## config.mk

```make
export PLATFORM = ihp-sg13g2
export DESIGN_NAME = mem_access_unit
export DESIGN_NICKNAME = d
export VERILOG_FILES = /design/src/rtl/mem_access_pkg.sv /design/src/rtl/mem_lane_align.sv /design/src/rtl/mem_access_unit.sv
export SDC_FILE = /design/constraint.sdc
export NUM_CORES = 1
export LEC_CHECK = 0
export BUFFER_PORTS_ARGS = -buffer_cell sg13g2_buf_2
export CAP_MARGIN = 25
export CORE_MARGIN = 20
export CORE_UTILIZATION = 50
export CTS_BUF_LIST = sg13g2_buf_4
export DETAILED_ROUTE_END_ITERATION = 6
export GPL_TIMING_DRIVEN = 0
export HOLD_SLACK_MARGIN = 0.06
export PLACE_DENSITY = 0.87
export SLEW_MARGIN = 15
export SYNTH_ARGS = -nofsm -noshare
export SYNTH_HDL_FRONTEND = slang
export SYNTH_SLANG_ARGS = --single-unit
```

## constraint.sdc

```tcl
create_clock -name clk -period 1.45 [get_ports clk]
set_clock_uncertainty 0.15 [all_clocks]
set_input_delay 0.145 -clock clk [delete_from_list [all_inputs] [get_ports clk]]
set_output_delay 0.145 -clock clk [all_outputs]
set_load 0.02 [all_outputs]
```

## src/rtl/mem_access_pkg.sv

```systemverilog
// Shared types for the memory access sequencer: FSM state encoding,
// RV32I load/store size codes and a funct3 -> access size decode.
package mem_access_pkg;

  typedef enum logic [1:0] {
    ST_IDLE = 2'd0,
    ST_RD   = 2'd1,
    ST_WR   = 2'd2,
    ST_DONE = 2'd3
  } state_t;

  typedef enum logic [1:0] {
    SZ_B = 2'd0,
    SZ_H = 2'd1,
    SZ_W = 2'd2
  } size_t;

  localparam logic [2:0] F3_B  = 3'b000;
  localparam logic [2:0] F3_H  = 3'b001;
  localparam logic [2:0] F3_W  = 3'b010;
  localparam logic [2:0] F3_BU = 3'b100;
  localparam logic [2:0] F3_HU = 3'b101;

  // Unsupported codes (011, 110, 111) fall through to a full word access.
  function automatic size_t f3_size(input logic [2:0] f3);
    case (f3)
      F3_B, F3_BU: return SZ_B;
      F3_H, F3_HU: return SZ_H;
      default:     return SZ_W;
    endcase
  endfunction

endpackage

```

## src/rtl/mem_lane_align.sv

```systemverilog
// Byte/halfword lane steering between a 32-bit memory word and the core.
// Load side extracts and sign/zero extends; store side merges new data
// into the previously read word so the memory can always write 4 bytes.
module mem_lane_align
  import mem_access_pkg::*;
(
  input  logic [31:0] word,
  input  logic [31:0] wdata,
  input  logic [1:0]  lane,
  input  logic [2:0]  funct3,
  output logic [31:0] load_data,
  output logic [31:0] store_data
);

  logic [7:0]  byte_sel;
  logic [15:0] half_sel;
  logic        sgn;
  size_t       size;

  // Lane selection and extension for loads, lane merge for stores.
  always_comb begin
    size       = f3_size(funct3);
    sgn        = ~funct3[2];
    byte_sel   = word[{lane, 3'b000} +: 8];
    half_sel   = lane[1] ? word[31:16] : word[15:0];
    load_data  = word;
    store_data = word;
    case (size)
      SZ_B: begin
        load_data = {{24{sgn & byte_sel[7]}}, byte_sel};
        store_data[{lane, 3'b000} +: 8] = wdata[7:0];
      end
      SZ_H: begin
        load_data = {{16{sgn & half_sel[15]}}, half_sel};
        if (lane[1]) store_data[31:16] = wdata[15:0];
        else         store_data[15:0]  = wdata[15:0];
      end
      default: begin
        load_data  = word;
        store_data = wdata;
      end
    endcase
  end

endmodule

```

## src/rtl/mem_access_unit.sv

```systemverilog
// Memory access sequencer between the multicycle control FSM and the
// unified byte-addressable memory. Handles fetch, load and store, with
// read-modify-write for sub-word stores.
// Build option: MEM_ACCESS_MISALIGN_CHECK_EN rejects misaligned halfword,
// word and fetch requests (done with err, no memory strobe).
//
// state   | meaning
// --------+-----------------------------------------------------------
// IDLE    | waiting for req; latches the request when it arrives
// RD      | mem_read held; wait counter runs down, then data captured
// WR      | mem_write for one cycle with the merged/stored word
// DONE    | one-cycle done pulse (err valid), back to IDLE
module mem_access_unit
  import mem_access_pkg::*;
#(
  parameter int ADDR_W      = 32,
  parameter int WAIT_STATES = 0
) (
  input  logic              clk,
  input  logic              reset,
  input  logic              req,
  input  logic              is_fetch,
  input  logic              we,
  input  logic [2:0]        funct3,
  input  logic [ADDR_W-1:0] addr,
  input  logic [31:0]       wdata,
  output logic [ADDR_W-1:0] mem_addr,
  output logic [31:0]       mem_wdata,
  output logic              mem_read,
  output logic              mem_write,
  input  logic [31:0]       mem_rdata,
  output logic [31:0]       ir,
  output logic [31:0]       mdr,
  output logic              busy,
  output logic              done,
  output logic              err
);

  localparam logic [3:0] WAIT_INIT = 4'(WAIT_STATES);

  state_t      state_q, state_d;
  logic        fetch_q;
  logic        we_q;
  logic [2:0]  f3_q;
  logic [1:0]  lane_q;
  logic [31:0] wdata_q;
  logic [3:0]  cnt_q;
  logic        misalign;
  logic        is_sw;
  logic [31:0] load_data;
  logic [31:0] store_data;

  assign is_sw = ~is_fetch & we & (f3_size(funct3) == SZ_W);

`ifdef MEM_ACCESS_MISALIGN_CHECK_EN
  logic err_q;

  // Alignment rule: fetch/word need addr[1:0]==0, halfword needs addr[0]==0.
  always_comb begin
    misalign = 1'b0;
    if (is_fetch) begin
      misalign = (addr[1:0] != 2'b00);
    end else begin
      case (f3_size(funct3))
        SZ_H:    misalign = addr[0];
        SZ_W:    misalign = (addr[1:0] != 2'b00);
        default: misalign = 1'b0;
      endcase
    end
  end

  assign err = err_q & (state_q == ST_DONE);
`else
  assign misalign = 1'b0;
  assign err      = 1'b0;
`endif

  mem_lane_align u_align (
    .word       (mem_rdata),
    .wdata      (wdata_q),
    .lane       (lane_q),
    .funct3     (f3_q),
    .load_data  (load_data),
    .store_data (store_data)
  );

  // State register.
  always_ff @(posedge clk or negedge reset) begin
    if (!reset) state_q <= ST_IDLE;
    else        state_q <= state_d;
  end

  // Next-state decode; sw skips the read, sub-word stores read first.
  always_comb begin
    state_d = state_q;
    case (state_q)
      ST_IDLE: begin
        if (req) begin
          if (misalign)   state_d = ST_DONE;
          else if (is_sw) state_d = ST_WR;
          else            state_d = ST_RD;
        end
      end
      ST_RD: begin
        if (cnt_q == 4'd0) state_d = (fetch_q || !we_q) ? ST_DONE : ST_WR;
      end
      ST_WR:   state_d = ST_DONE;
      default: state_d = ST_IDLE;
    endcase
  end

  assign mem_read  = (state_q == ST_RD);
  assign mem_write = (state_q == ST_WR);
  assign busy      = (state_q != ST_IDLE);
  assign done      = (state_q == ST_DONE);

  // Request latch, wait counter and result registers.
  always_ff @(posedge clk or negedge reset) begin
    if (!reset) begin
      fetch_q   <= 1'b0;
      we_q      <= 1'b0;
      f3_q      <= 3'b000;
      lane_q    <= 2'b00;
      wdata_q   <= 32'h0;
      cnt_q     <= 4'd0;
      mem_addr  <= '0;
      mem_wdata <= 32'h0;
      ir        <= 32'h0;
      mdr       <= 32'h0;
`ifdef MEM_ACCESS_MISALIGN_CHECK_EN
      err_q     <= 1'b0;
`endif
    end else begin
      case (state_q)
        ST_IDLE: begin
          if (req) begin
            fetch_q  <= is_fetch;
            we_q     <= we;
            f3_q     <= funct3;
            lane_q   <= addr[1:0];
            wdata_q  <= wdata;
            cnt_q    <= WAIT_INIT;
            mem_addr <= {addr[ADDR_W-1:2], 2'b00};
            if (is_sw && !misalign) mem_wdata <= wdata;
`ifdef MEM_ACCESS_MISALIGN_CHECK_EN
            err_q    <= misalign;
`endif
          end
        end
        ST_RD: begin
          if (cnt_q != 4'd0)  cnt_q     <= cnt_q - 4'd1;
          else if (fetch_q)   ir        <= mem_rdata;
          else if (!we_q)     mdr       <= load_data;
          else                mem_wdata <= store_data;
        end
        default: ;
      endcase
    end
  end

endmodule

```

==> results of run 1 <==
==> sequential cells by signal, summed over array words and instances (netlist names) <==
name / cells
mem_wdata: 32
f3_q: 3
cnt_q: 4
fetch_q: 1
lane_q: 2
we_q: 1
wdata_q: 32
ir: 32
mdr: 32
mem_addr: 30
state_q: 2
==> where the power goes <==
| group | switching (mW) | total [mW] | internal, mW |
|---|---|---|---|
| Clock | 1.25 | 2.51 | 1.26 |
| Combinational | 4.90 | 9.52 | 4.62 |
| Sequential | 0.975 | 10.5 | 9.57 |
==> worst register-to-register path, delay by kind of cell (launching register included) <==
family | cells | stage delay, ns
compound gates | 3 | 0.35
buf+inv | 4 | 0.41
simple gates | 2 | 0.27
flops | 1 | 0.19
==> kinds of logic (layout without fill, tap and decap cells) <==
group	count (synthesis)	count (layout)	share of synthesized area, %
mux	97	97	12.1
simple gates	155	155	9.27
other cells	1	3	0.0500
flops	171	171	57.7
buf+inv	115	636	6.31
compound gates	188	188	14.5
==> Yosys cell counts, types with 2 or more instances <==
cell type,count
sg13g2_a221oi_1,32
sg13g2_a21o_1,33
sg13g2_and2_1,4
sg13g2_buf_1,26
sg13g2_or3_1,2
sg13g2_nor2b_1,20
sg13g2_a22oi_1,56
sg13g2_or2_1,11
sg13g2_mux2_1,97
sg13g2_nand2_1,51
sg13g2_dfrbpq_1,171
sg13g2_a21oi_1,27
sg13g2_nor2_1,12
sg13g2_buf_2,23
sg13g2_nand2b_1,5
sg13g2_nand3_1,27
sg13g2_buf_8,3
sg13g2_nand4_1,8
sg13g2_o21ai_1,39
sg13g2_buf_4,11
sg13g2_inv_1,51
sg13g2_nor3_1,9
==> worst max-delay path by stage <==
stage	start	to	slack, ns	cells after the start
finish	cnt_q[3]	mem_wdata[19]	-0.07	9
global route	cnt_q[3]	mem_wdata[19]	-0.12	9
detailed placement	f3_q[1]	mem_wdata[6]	-0.33	11
CTS	cnt_q[3]	mem_wdata[22]	-0.02	9
global placement	reset	ir[17]	-1.11	1
floorplan	state_q[1]	ir[10]	0.17	9
==> stage by stage <==
stage	instance area, µm²	hold slack, ns	cells	TNS (ns)	setup WS (ns)
final	20900	0.143	1250	-0.537	-0.0731
after global routing	20900	0.106	1250	-2.99	-0.121
after CTS	20300	0.123	1233	-0.0304	-0.0208
after detailed placement	17200	0.128	1041	-15.43	-0.334
after global placement	16600	0.122	962	-184.02	-1.11
after floorplan	14500	0.0920	729	0	0.173
==> layer usage <==
layer	track usage, %	vias to the layer above	share of wire, %	routed length [µm]
Metal1	-	3770	-	-
Metal3	19.9	549	43	19800
Metal2	31.1	3849	48	21800
Metal4	0.587	22	8.3	3790
Metal5	0	-	0.32	148
==> timing repair <==
action                                  in CTS  in global routing
setup buffers                               31                 22
endpoints found under the hold margin      168                  0
resized for setup                           73                 68
pin swaps                                   14                 21
hold buffers                               105                  0
endpoints found under the setup margin     110                 81
==> area by class of cell <==
| type | count | area share, % |
|---|---|---|
| Inverter | 52 | 1.44 |
| Clock inverter | 11 | 0.287 |
| Tie cell | 3 | 0.104 |
| Buffer | 56 | 3.79 |
| Multi-Input combinational cell | 440 | 25.2 |
| Clock buffer | 49 | 3.41 |
| Timing Repair Buffer | 468 | 25.6 |
| Sequential cell | 171 | 40.2 |
==> impl_summary.txt, run 1 <==
----------------------------------------------------
[Status]
  Run status ... finished with violations
  Violations in the final reports ... max-fanout violations, negative setup slack

[Min path]
  Startpoint of the worst hold path ... wdata_q[20]
  Hold worst-path end ... wdata_q[20]
  Type of the most critical hold path ... register to register
  Hold Path Cell Cnt ... 2

[Cells and area]
  Leading cell type in the layout, fill and taps excluded ... sg13g2_buf_2
  Highest-count cells in the layout ignoring fill and taps ... sg13g2_buf_2, sg13g2_dfrbpq_1, sg13g2_buf_1, sg13g2_dlygate4sd3_1, sg13g2_mux2_1
  Proportion of layout cells with a drive suffix above 1 ... 31.0%
  Fin util ... between 70 and 80%
  NumNets Final ... 1,345
  Antenna diodes ... 0
  Layout overhead on the synthesized area ... 43.9%
  Footprint of the flip-flops and latches ... 8390 µm²
  Total of fill cells in the finished design ... 1,092
  Area of combinational cells with multiple inputs ... 5270 µm²

[Worst setup path]
  Startpoint-to-endpoint class of the critical path ... register to register
  Cell type with the highest occurrence count on the critical path ... sg13g2_buf_16
  Combined buffer and inverter count along the critical path ... 4
  Reg2reg setup slack ... -0.07 ns
  Worst stage delay on the critical path ... 0.19 ns
  Library cell contributing the largest single delay on the critical path ... sg13g2_dfrbpq_2
  Reg-to-Reg End ... mem_wdata[19]
  Cell family contributing the most delay on the critical path ... buffers and inverters
  Required time reported for the critical path endpoint ... 1.58 ns
  Number of cell instances on the worst register-to-register path ... 9
  Kind of end point of the critical path ... register
  Arrival time of the worst setup path ... roughly 1.7 ns
  Series of cell instances along the critical path ... nor4_2 -> buf_1 -> nand2b_1 -> o21ai_1 -> buf_4 -> buf_16 -> buf_16 -> a221oi_1 -> a21o_1
  Startpoint class of the critical path ... register
  Reg2reg start ... cnt_q[3]
  Largest fanout on the critical path ... 8

[Synth]
  Count of warnings emitted by yosys ... 1
  Mapped cell area ... 14,500 µm²
  Post-synthesis instance total ... between 700 and 800
  Leading area contributor after synthesis ... sg13g2_dfrbpq_1
  Sequential fraction of the synthesis area ... 57.7%
  Post-Syn Area per Cell ... between 15 and 20 µm²
  Number of flip-flops and latches in the synthesized netlist ... around 170
  Dominant synthesized flop cell ... sg13g2_dfrbpq_1
  Distinct cell type count after synthesis ... 31
  Top-area cell type share of the netlist area ... 57.7%
  Cell types with the largest area share after synthesis ... sg13g2_dfrbpq_1, sg13g2_mux2_1, sg13g2_a22oi_1

[Power]
  Power density over the cells ... 1080 nW/µm²
  Maximum vdd ir drop ... approximately 14 mV
  Sum of internal, switching and leakage power ... 22.6 mW
  Reported leakage power ... 671 nW

[Floorplan]
  Area of the die ... 44,300 µm²
  I/O pins ... 237
  Vertical die dimension ... 210 µm
  Site Rows ... 44
  Starting density of the core ... around half
  Core Region ... 28,300 µm²
  Well-tap cell count ... 0
  Horizontal extent of the die ... ~210 µm

[Placement]
  Detailed-placement wirelength estimate ... roughly 30,000 µm
  Final estimated routing congestion in global placement ... 0.589
  Total of buffers placed on input and output ports ... 233

[Flow run]
  Number of maximum-capacitance violations ... 0

[Global routing]
  Global-route wire length before repair ... 62,400 µm
  Overall overflow remaining after global route ... 0
  Overall fraction of global-route tracks in use ... 12.6%
  Via count of the first global-routing pass ... roughly 8,000
  Largest net degree at the start of global routing ... 17
  Number of antenna violations at the first check in global routing ... 0

[Clock network]
  Root buf cell ... sg13g2_buf_4
  Worst-Skew Late Latency ... 0.42 ns
  Number of H-tree branching levels ... 5
  Clk sinks ... 171
  Number of buffers created by CTS ... a little under 50
  Clock Tree Buf Depth ... 3
  CTS tree ... built
  Clock transition at the registers of the reported paths ... 0.05 ns

[Routing]
  Remaining number of nets flagged by the antenna check after routing ... 0
  First DRT Iteration DRCs ... 728
  Drt via density ... 6.55
  Count of vias placed by the detailed router ... about 8,200
  Post-route DRC ... 0
  Drt pass-1 iters ... 5
  Wire length per cell after detailed routing ... ~36 µm
  Total wirelength of the detailed-routed design ... ~46,000 µm

[Timing]
  Fraction of the cycle the final worst path needs ... 105%
  Count of final hold-check violations ... 0
  Final Worst Setup Slack ... -0.0731 ns
  Setup repair after global routing missed its margin ... yes
  Final count of negative-setup-slack endpoints ... 14
  Pin slew with the least headroom to its limit ... 0.283 ns
  Pins over their slew limit ... 0
  Achievable Freq ... 657 MHz
  Max-fanout violation count ... 1
  Relative slew margins ... 88.7%
  Min cycle time layout ... around 1.5 ns

----------------------------------------------------
No activity file was read; power rests on OpenSTA's default activity.
==> inputs of run 2 (changes only) <==
PLACE_DENSITY = 0.83   (was 0.87)
==> run 2 against run 1 <==
  * The run still ends with max-fanout violations, negative setup slack unresolved
  * Worst setup slack gained 0.041 ns
  * Register-to-register slack better by 0.04 ns
  * Wire length is 5.5% lower
  * Die area did not move
  * Power down 1.2%
  * First-iteration DRC count fell by 21%
  * Design area unchanged
  * Global-route usage is 0.16 points lower
  * Critical path depth unchanged
  * Largest cell class unchanged
==> impl_summary.txt, run 2 (synthesized netlist as in run 1, its figures left out) <==
----------------------------------------------------
[Routing]
  DR WL Metal4 ... 3300 µm
  WL Metal3 ... 18,900 µm
  Total wirelength of the detailed-routed design ... ~43,000 µm
  Remaining number of nets flagged by the antenna check after routing ... 0
  Routed Metal2 length ... 20,800 µm
  Drt pass-1 iters ... 5
  Post-route DRC ... 0
  Drt via density ... 6.36
  Count of vias placed by the detailed router ... about 7,800
  First DRT Iteration DRCs ... 577
  Wire length per cell after detailed routing ... 35.0 µm

[Clock network]
  Number of buffers created by CTS ... 49
  Clock transition at the registers of the reported paths ... 0.05 ns
  Clock Tree Buf Depth ... 3
  CTS tree ... built
  Worst-Skew Late Latency ... 0.40 ns
  Root buf cell ... sg13g2_buf_4
  Clk sinks ... between 150 and 200
  Number of H-tree branching levels ... 5

[Worst setup path]
  Number of cell instances on the worst register-to-register path ... 9
  Required time reported for the critical path endpoint ... 1.58 ns
  Series of cell instances along the critical path ... buf_8 -> nand2b_1 -> buf_2 -> buf_8 -> nor3_2 -> buf_1 -> a21oi_2 -> a221oi_1 -> a21o_1
  Startpoint-to-endpoint class of the critical path ... register to register
  Library cell contributing the largest single delay on the critical path ... sg13g2_a221oi_1
  Cell type with the highest occurrence count on the critical path ... sg13g2_buf_8
  Startpoint class of the critical path ... register
  Reg2reg setup slack ... -0.03 ns
  Kind of end point of the critical path ... register
  Reg2reg start ... lane_q[0]
  Worst stage delay on the critical path ... 0.24 ns
  Arrival time of the worst setup path ... 1.61 ns
  Largest fanout on the critical path ... 5
  Reg-to-Reg End ... mem_wdata[15]

[Cells and area]
  NumNets Final ... 1,328
  Leading cell type in the layout, fill and taps excluded ... sg13g2_buf_2
  Layout overhead on the synthesized area ... 43.9%
  Antenna diodes ... 0
  Highest-count cells in the layout ignoring fill and taps ... sg13g2_buf_2, sg13g2_dfrbpq_1, sg13g2_dlygate4sd3_1, sg13g2_mux2_1, sg13g2_buf_1
  Proportion of layout cells with a drive suffix above 1 ... 32.7%

[Global routing]
  Global-route wire length before repair ... 61,700 µm
  Via count of the first global-routing pass ... 8,010
  Overall overflow remaining after global route ... 0
  Metal4 routing resource usage after global routing ... under 10%
  Number of antenna violations at the first check in global routing ... 0
  Metal3 track utilization from global routing ... 19.5%
  Metal2 track demand over resource ... 30.3%
  Overall fraction of global-route tracks in use ... between 10% and 20%
  GRT busiest layer ... Metal2
  Largest net degree at the start of global routing ... 17

[Floorplan]
  Area of the die ... 44,300 µm²
  Starting density of the core ... 51.3%
  Well-tap cell count ... 0
  I/O pins ... around 240
  Site Rows ... 44
  Horizontal extent of the die ... roughly 210 µm
  Core Region ... about 28,000 µm²
  Vertical die dimension ... 210 µm

[Min path]
  Type of the most critical hold path ... input pin to async pin

[Timing]
  Pin slew with the least headroom to its limit ... between 0.2 and 0.3 ns
  Relative slew margins ... 89.4%
  Fraction of the cycle the final worst path needs ... 102%
  Count of final hold-check violations ... 0
  Final count of negative-setup-slack endpoints ... 6
  Min cycle time layout ... 1.48 ns
  Setup repair after global routing missed its margin ... yes
  TNS Setup ... -0.0825 ns
  Pins over their slew limit ... 0
  Final Worst Setup Slack ... -0.0319 ns
  Max-fanout violation count ... 1
  Achievable Freq ... 675 MHz

[Placement]
  Detailed-placement wirelength estimate ... 30,500 µm
  Total of buffers placed on input and output ports ... 233
  Final estimated routing congestion in global placement ... 0.590

[Power]
  Sum of internal, switching and leakage power ... 22.3 mW
  Power density over the cells ... 1070 nW/µm²
  Reported leakage power ... 672 nW
  Maximum vdd ir drop ... ~12 mV

[Flow run]
  Number of maximum-capacitance violations ... 0

[Status]
  Run status ... finished with violations
  Violations in the final reports ... max-fanout violations, negative setup slack

----------------------------------------------------
-- run 2: final cells by class --
type	instances	area (µm²)
plain buffers	55	762
multi-input cells	440	5330
clock buffers	49	711
clock inverters	11	59.9
inverters	52	301
flip-flops and latches	171	8400
fillers	1101	7370
repair buffers	452	5300
tie cells	3	21.8
-- run 2: critical path, delay by kind of cell, from the launching register on --
| family | cells | cell delay (ns) |
|---|---|---|
| flip-flops | 1 | 0.21 |
| buffers and inverters | 4 | 0.36 |
| AO/OA/AOI/OAI | 3 | 0.43 |
| AND/OR/NAND/NOR | 2 | 0.19 |
-- run 2: layer usage --
layer	part of all wire, %	vias up
Metal1	-	3734
Metal2	48	3669
Metal3	44	413
Metal4	7.7	28
Metal5	0.28	-
-- run 2: how the worst max path moves through the flow --
stage               startpoint       endpoint  slack (ns)  cells past startpoint
global placement         reset         ir[18]       -1.14                      1
detailed placement   lane_q[0]   mem_wdata[6]       -0.35                     10
CTS                  lane_q[0]   mem_wdata[7]      -0.006                     10
finish               lane_q[0]  mem_wdata[15]       -0.03                      9
floorplan           state_q[1]         ir[10]        0.17                      9
global route        state_q[0]  mem_wdata[19]       -0.09                     11
-- run 2: per-stage QoR --
stage               setup slack, ns  hold WS [ns]  util, %  instance area [µm²]  std cells
floorplan                     0.173        0.0920        -                14500        729
global placement              -1.14         0.121     58.9                16600        962
detailed placement           -0.349         0.126     60.9                17200       1042
CTS                        -0.00586        0.0910     71.4                20200       1219
global route                -0.0867        0.0788     73.9                20900       1233
finish                      -0.0319        0.0808     73.9                20900       1233
-- run 2: power breakdown --
group | total, mW | internal (mW) | switching (mW)
Clock | 2.44 | 1.26 | 1.18
Sequential | 10.6 | 9.57 | 0.981
Combinational | 9.30 | 4.55 | 4.74
Total | 22.3 | 15.4 | 6.91
-- run 2: what timing repair did --
action	in CTS	in global routing
hold buffers	103	0
endpoints found under the hold margin	168	0
setup buffers	19	20
resized for setup	79	84
pin swaps	14	31
endpoints found under the setup margin	109	108
cloned	0	0
==> inputs of run 3 (changes only) <==
CORE_UTILIZATION = 54   (was 50)
PLACE_DENSITY = 0.88   (was 0.83)
==> run 3 against run 2 <==
  * The flow still finishes with violations (max-fanout violations, negative setup slack)
  * Global-route usage rose by 1.4 points
  * Clock-buffer cell count is the same
  * Largest cell class unchanged
  * Flip-flop and latch count unchanged
  * Largest power group unchanged
  * Wire length rose by 12%
  * Critical endpoint is now mem_wdata[20]
==> impl_summary.txt, run 3 (synthesized netlist as in run 1, its figures left out) <==
----------------------------------------------------
[Global routing]
  Overall fraction of global-route tracks in use ... ~14%
  Number of antenna violations at the first check in global routing ... 0
  Global-route wire length before repair ... approximately 64,000 µm
  Largest net degree at the start of global routing ... 17
  Via count of the first global-routing pass ... 8,256
  Overall overflow remaining after global route ... 0

[Clock network]
  Worst-Skew Late Latency ... 0.41 ns
  Clk sinks ... 171
  Number of buffers created by CTS ... a little under 50
  CTS tree ... built
  Number of H-tree branching levels ... 5
  Clock transition at the registers of the reported paths ... roughly 0.05 ns
  Root buf cell ... sg13g2_buf_4
  Clock Tree Buf Depth ... 3

[Floorplan]
  I/O pins ... approximately 240
  Starting density of the core ... 55.8%
  Vertical die dimension ... 204 µm
  Horizontal extent of the die ... between 200 and 250 µm
  Core Region ... approximately 26,000 µm²
  Site Rows ... 42
  Well-tap cell count ... 0
  Area of the die ... between 40,000 and 50,000 µm²

[Timing]
  Final Worst Setup Slack ... -0.0914 ns
  Pins over their slew limit ... 0
  Achievable Freq ... 649 MHz
  Fraction of the cycle the final worst path needs ... 106%
  Count of final hold-check violations ... 0
  Max-fanout violation count ... 1
  Relative slew margins ... 88.6%
  Final count of negative-setup-slack endpoints ... 39
  Min cycle time layout ... 1.54 ns
  Pin slew with the least headroom to its limit ... 0.287 ns
  Hold slack final ... 0.104 ns
  Setup repair after global routing missed its margin ... yes

[Worst setup path]
  Startpoint class of the critical path ... register
  Kind of end point of the critical path ... register
  Startpoint-to-endpoint class of the critical path ... register to register
  Required time reported for the critical path endpoint ... 1.58 ns
  Largest fanout on the critical path ... 8
  Arrival time of the worst setup path ... 1.68 ns

[Routing]
  Drt pass-1 iters ... 5
  Post-route DRC ... 0
  WL Metal3 ... approximately 20,000 µm
  First DRT Iteration DRCs ... 905
  Wire length per cell after detailed routing ... roughly 39 µm
  Routed Metal2 length ... roughly 22,000 µm
  Count of vias placed by the detailed router ... 8,677
  Remaining number of nets flagged by the antenna check after routing ... 0
  DR WL Metal4 ... 5670 µm
  Total wirelength of the detailed-routed design ... 48,500 µm
  Drt via density ... 6.93

[Flow run]
  Number of maximum-capacitance violations ... 0

[Status]
  Run status ... finished with violations
  Violations in the final reports ... max-fanout violations, negative setup slack

[Power]
  P_sw ... 7.49 mW
  Maximum vdd ir drop ... 17.7 mV
  Reported leakage power ... 534 nW
  Gate power share ... between 40% and 50%
  Cell Int Power ... 15.7 mW
  Clk network pwr share ... 10.9%
  Register share of total power ... 45.8%
  Net Sw Frac ... 32.3%
  Power density over the cells ... 1090 nW/µm²

[Cells and area]
  Antenna diodes ... 0
  Proportion of layout cells with a drive suffix above 1 ... 32.7%
  Area of combinational cells with multiple inputs ... approximately 5300 µm²
  Layout overhead on the synthesized area ... 46.1%
  Footprint of the flip-flops and latches ... 8390 µm²
  Total of fill cells in the finished design ... 803
  Final std cell area, no fill ... 21,200 µm²
  Highest-count cells in the layout ignoring fill and taps ... sg13g2_buf_2, sg13g2_dfrbpq_1, sg13g2_buf_1, sg13g2_dlygate4sd3_1, sg13g2_mux2_1
  NumNets Final ... 1,347
  Leading cell type in the layout, fill and taps excluded ... sg13g2_buf_2

[Min path]
  Type of the most critical hold path ... input pin to async pin

[Placement]
  Total of buffers placed on input and output ports ... around 230
  Cell area reported after detailed placement ... 17,200 µm²
  Final estimated routing congestion in global placement ... 0.591
  Detailed-placement wirelength estimate ... a little over 30,000 µm

----------------------------------------------------
[run 3: changes by cell type in the layout (fill, tap and decap cells not counted), moves of 2 or more]
cell and change:
sg13g2_nor3_1 -2, sg13g2_dfrbpq_1 +2, sg13g2_buf_16 +5, sg13g2_buf_4 +4, sg13g2_nor3_2 +2, sg13g2_a21oi_2 -3, sg13g2_dfrbpq_2 -2, sg13g2_buf_8 -2
sg13g2_buf_1 +12, sg13g2_a21oi_1 +3
[run 3: power groups by stage]
stage          logic, mW  clock network (mW)  registers, mW
6_report            10.0                2.52           10.6
5_1_grt             10.5                2.71           10.7
4_1_cts             8.50                2.44           10.5
3_5_place_dp        7.68                   0           10.5
3_3_place_gp        7.17                   0           10.5
2_1_floorplan       3.77                   0           11.2
[run 3: final cells by class]
class                           count  share of cell area, %
Sequential cell                   171                   39.6
Timing Repair Buffer              471                   26.2
Multi-Input combinational cell    440                   25.2
Buffer                             55                   3.90
Clock buffer                       49                   3.36
Inverter                           52                   1.39
Clock inverter                     11                  0.282
Tie cell                            3                  0.103
[run 3: final timing paths]
check / from / to / slack (ns) / depth (start not counted)
min in group clk: mem_wdata[24] / mem_wdata[24] / 0.15 / 2
max reg2reg: f3_q[0] / mem_wdata[20] / -0.09 / 7
max: f3_q[0] / mem_wdata[20] / -0.09 / 7
min: reset / state_q[0] / 0.10 / 3
min reg2reg: mem_wdata[24] / mem_wdata[24] / 0.15 / 2
max in group asynchronous: reset / ir[10] / 0.33 / 5
[run 3: timing repair]
item,CTS,global route
hold endpoints to repair,167,0
pin swaps,16,45
setup buffers,31,29
resized for setup,77,102
gates cloned,0,0
hold buffers,102,0
endpoints found under the setup margin,109,127
[run 3: critical path: stages (launching register included)]
cell,delay (ns)
sg13g2_dfrbpq_2,0.21
sg13g2_nand2b_1,0.10
sg13g2_buf_2,0.10
sg13g2_buf_4,0.11
sg13g2_a21oi_2,0.20
sg13g2_nand2_1,0.13
sg13g2_a221oi_1,0.28
sg13g2_a21o_1,0.14
[run 3: routing by layer]
layer	share of wire, %	track usage, %	up-vias
Metal2	46	34.7	4087
Metal3	41	21.0	742
Metal1	-	-	3768
Metal5	1.1	0	-
Metal4	12	1.29	80
[run 3: through the flow]
stage / setup TNS (ns) / setup slack [ns] / instances / power (mW) / utilization [%]
after floorplan: 0 / 0.173 / 729 / 15.0 / -
after global placement: -181.32 / -1.11 / 962 / 17.6 / 64.0
after detailed placement: -15.11 / -0.371 / 1042 / 18.2 / 66.3
after CTS: -0.0232 / -0.0183 / 1231 / 21.4 / 78.0
after global routing: -4.15 / -0.127 / 1252 / 23.9 / 81.6
final: -1.35 / -0.0914 / 1252 / 23.2 / 81.6
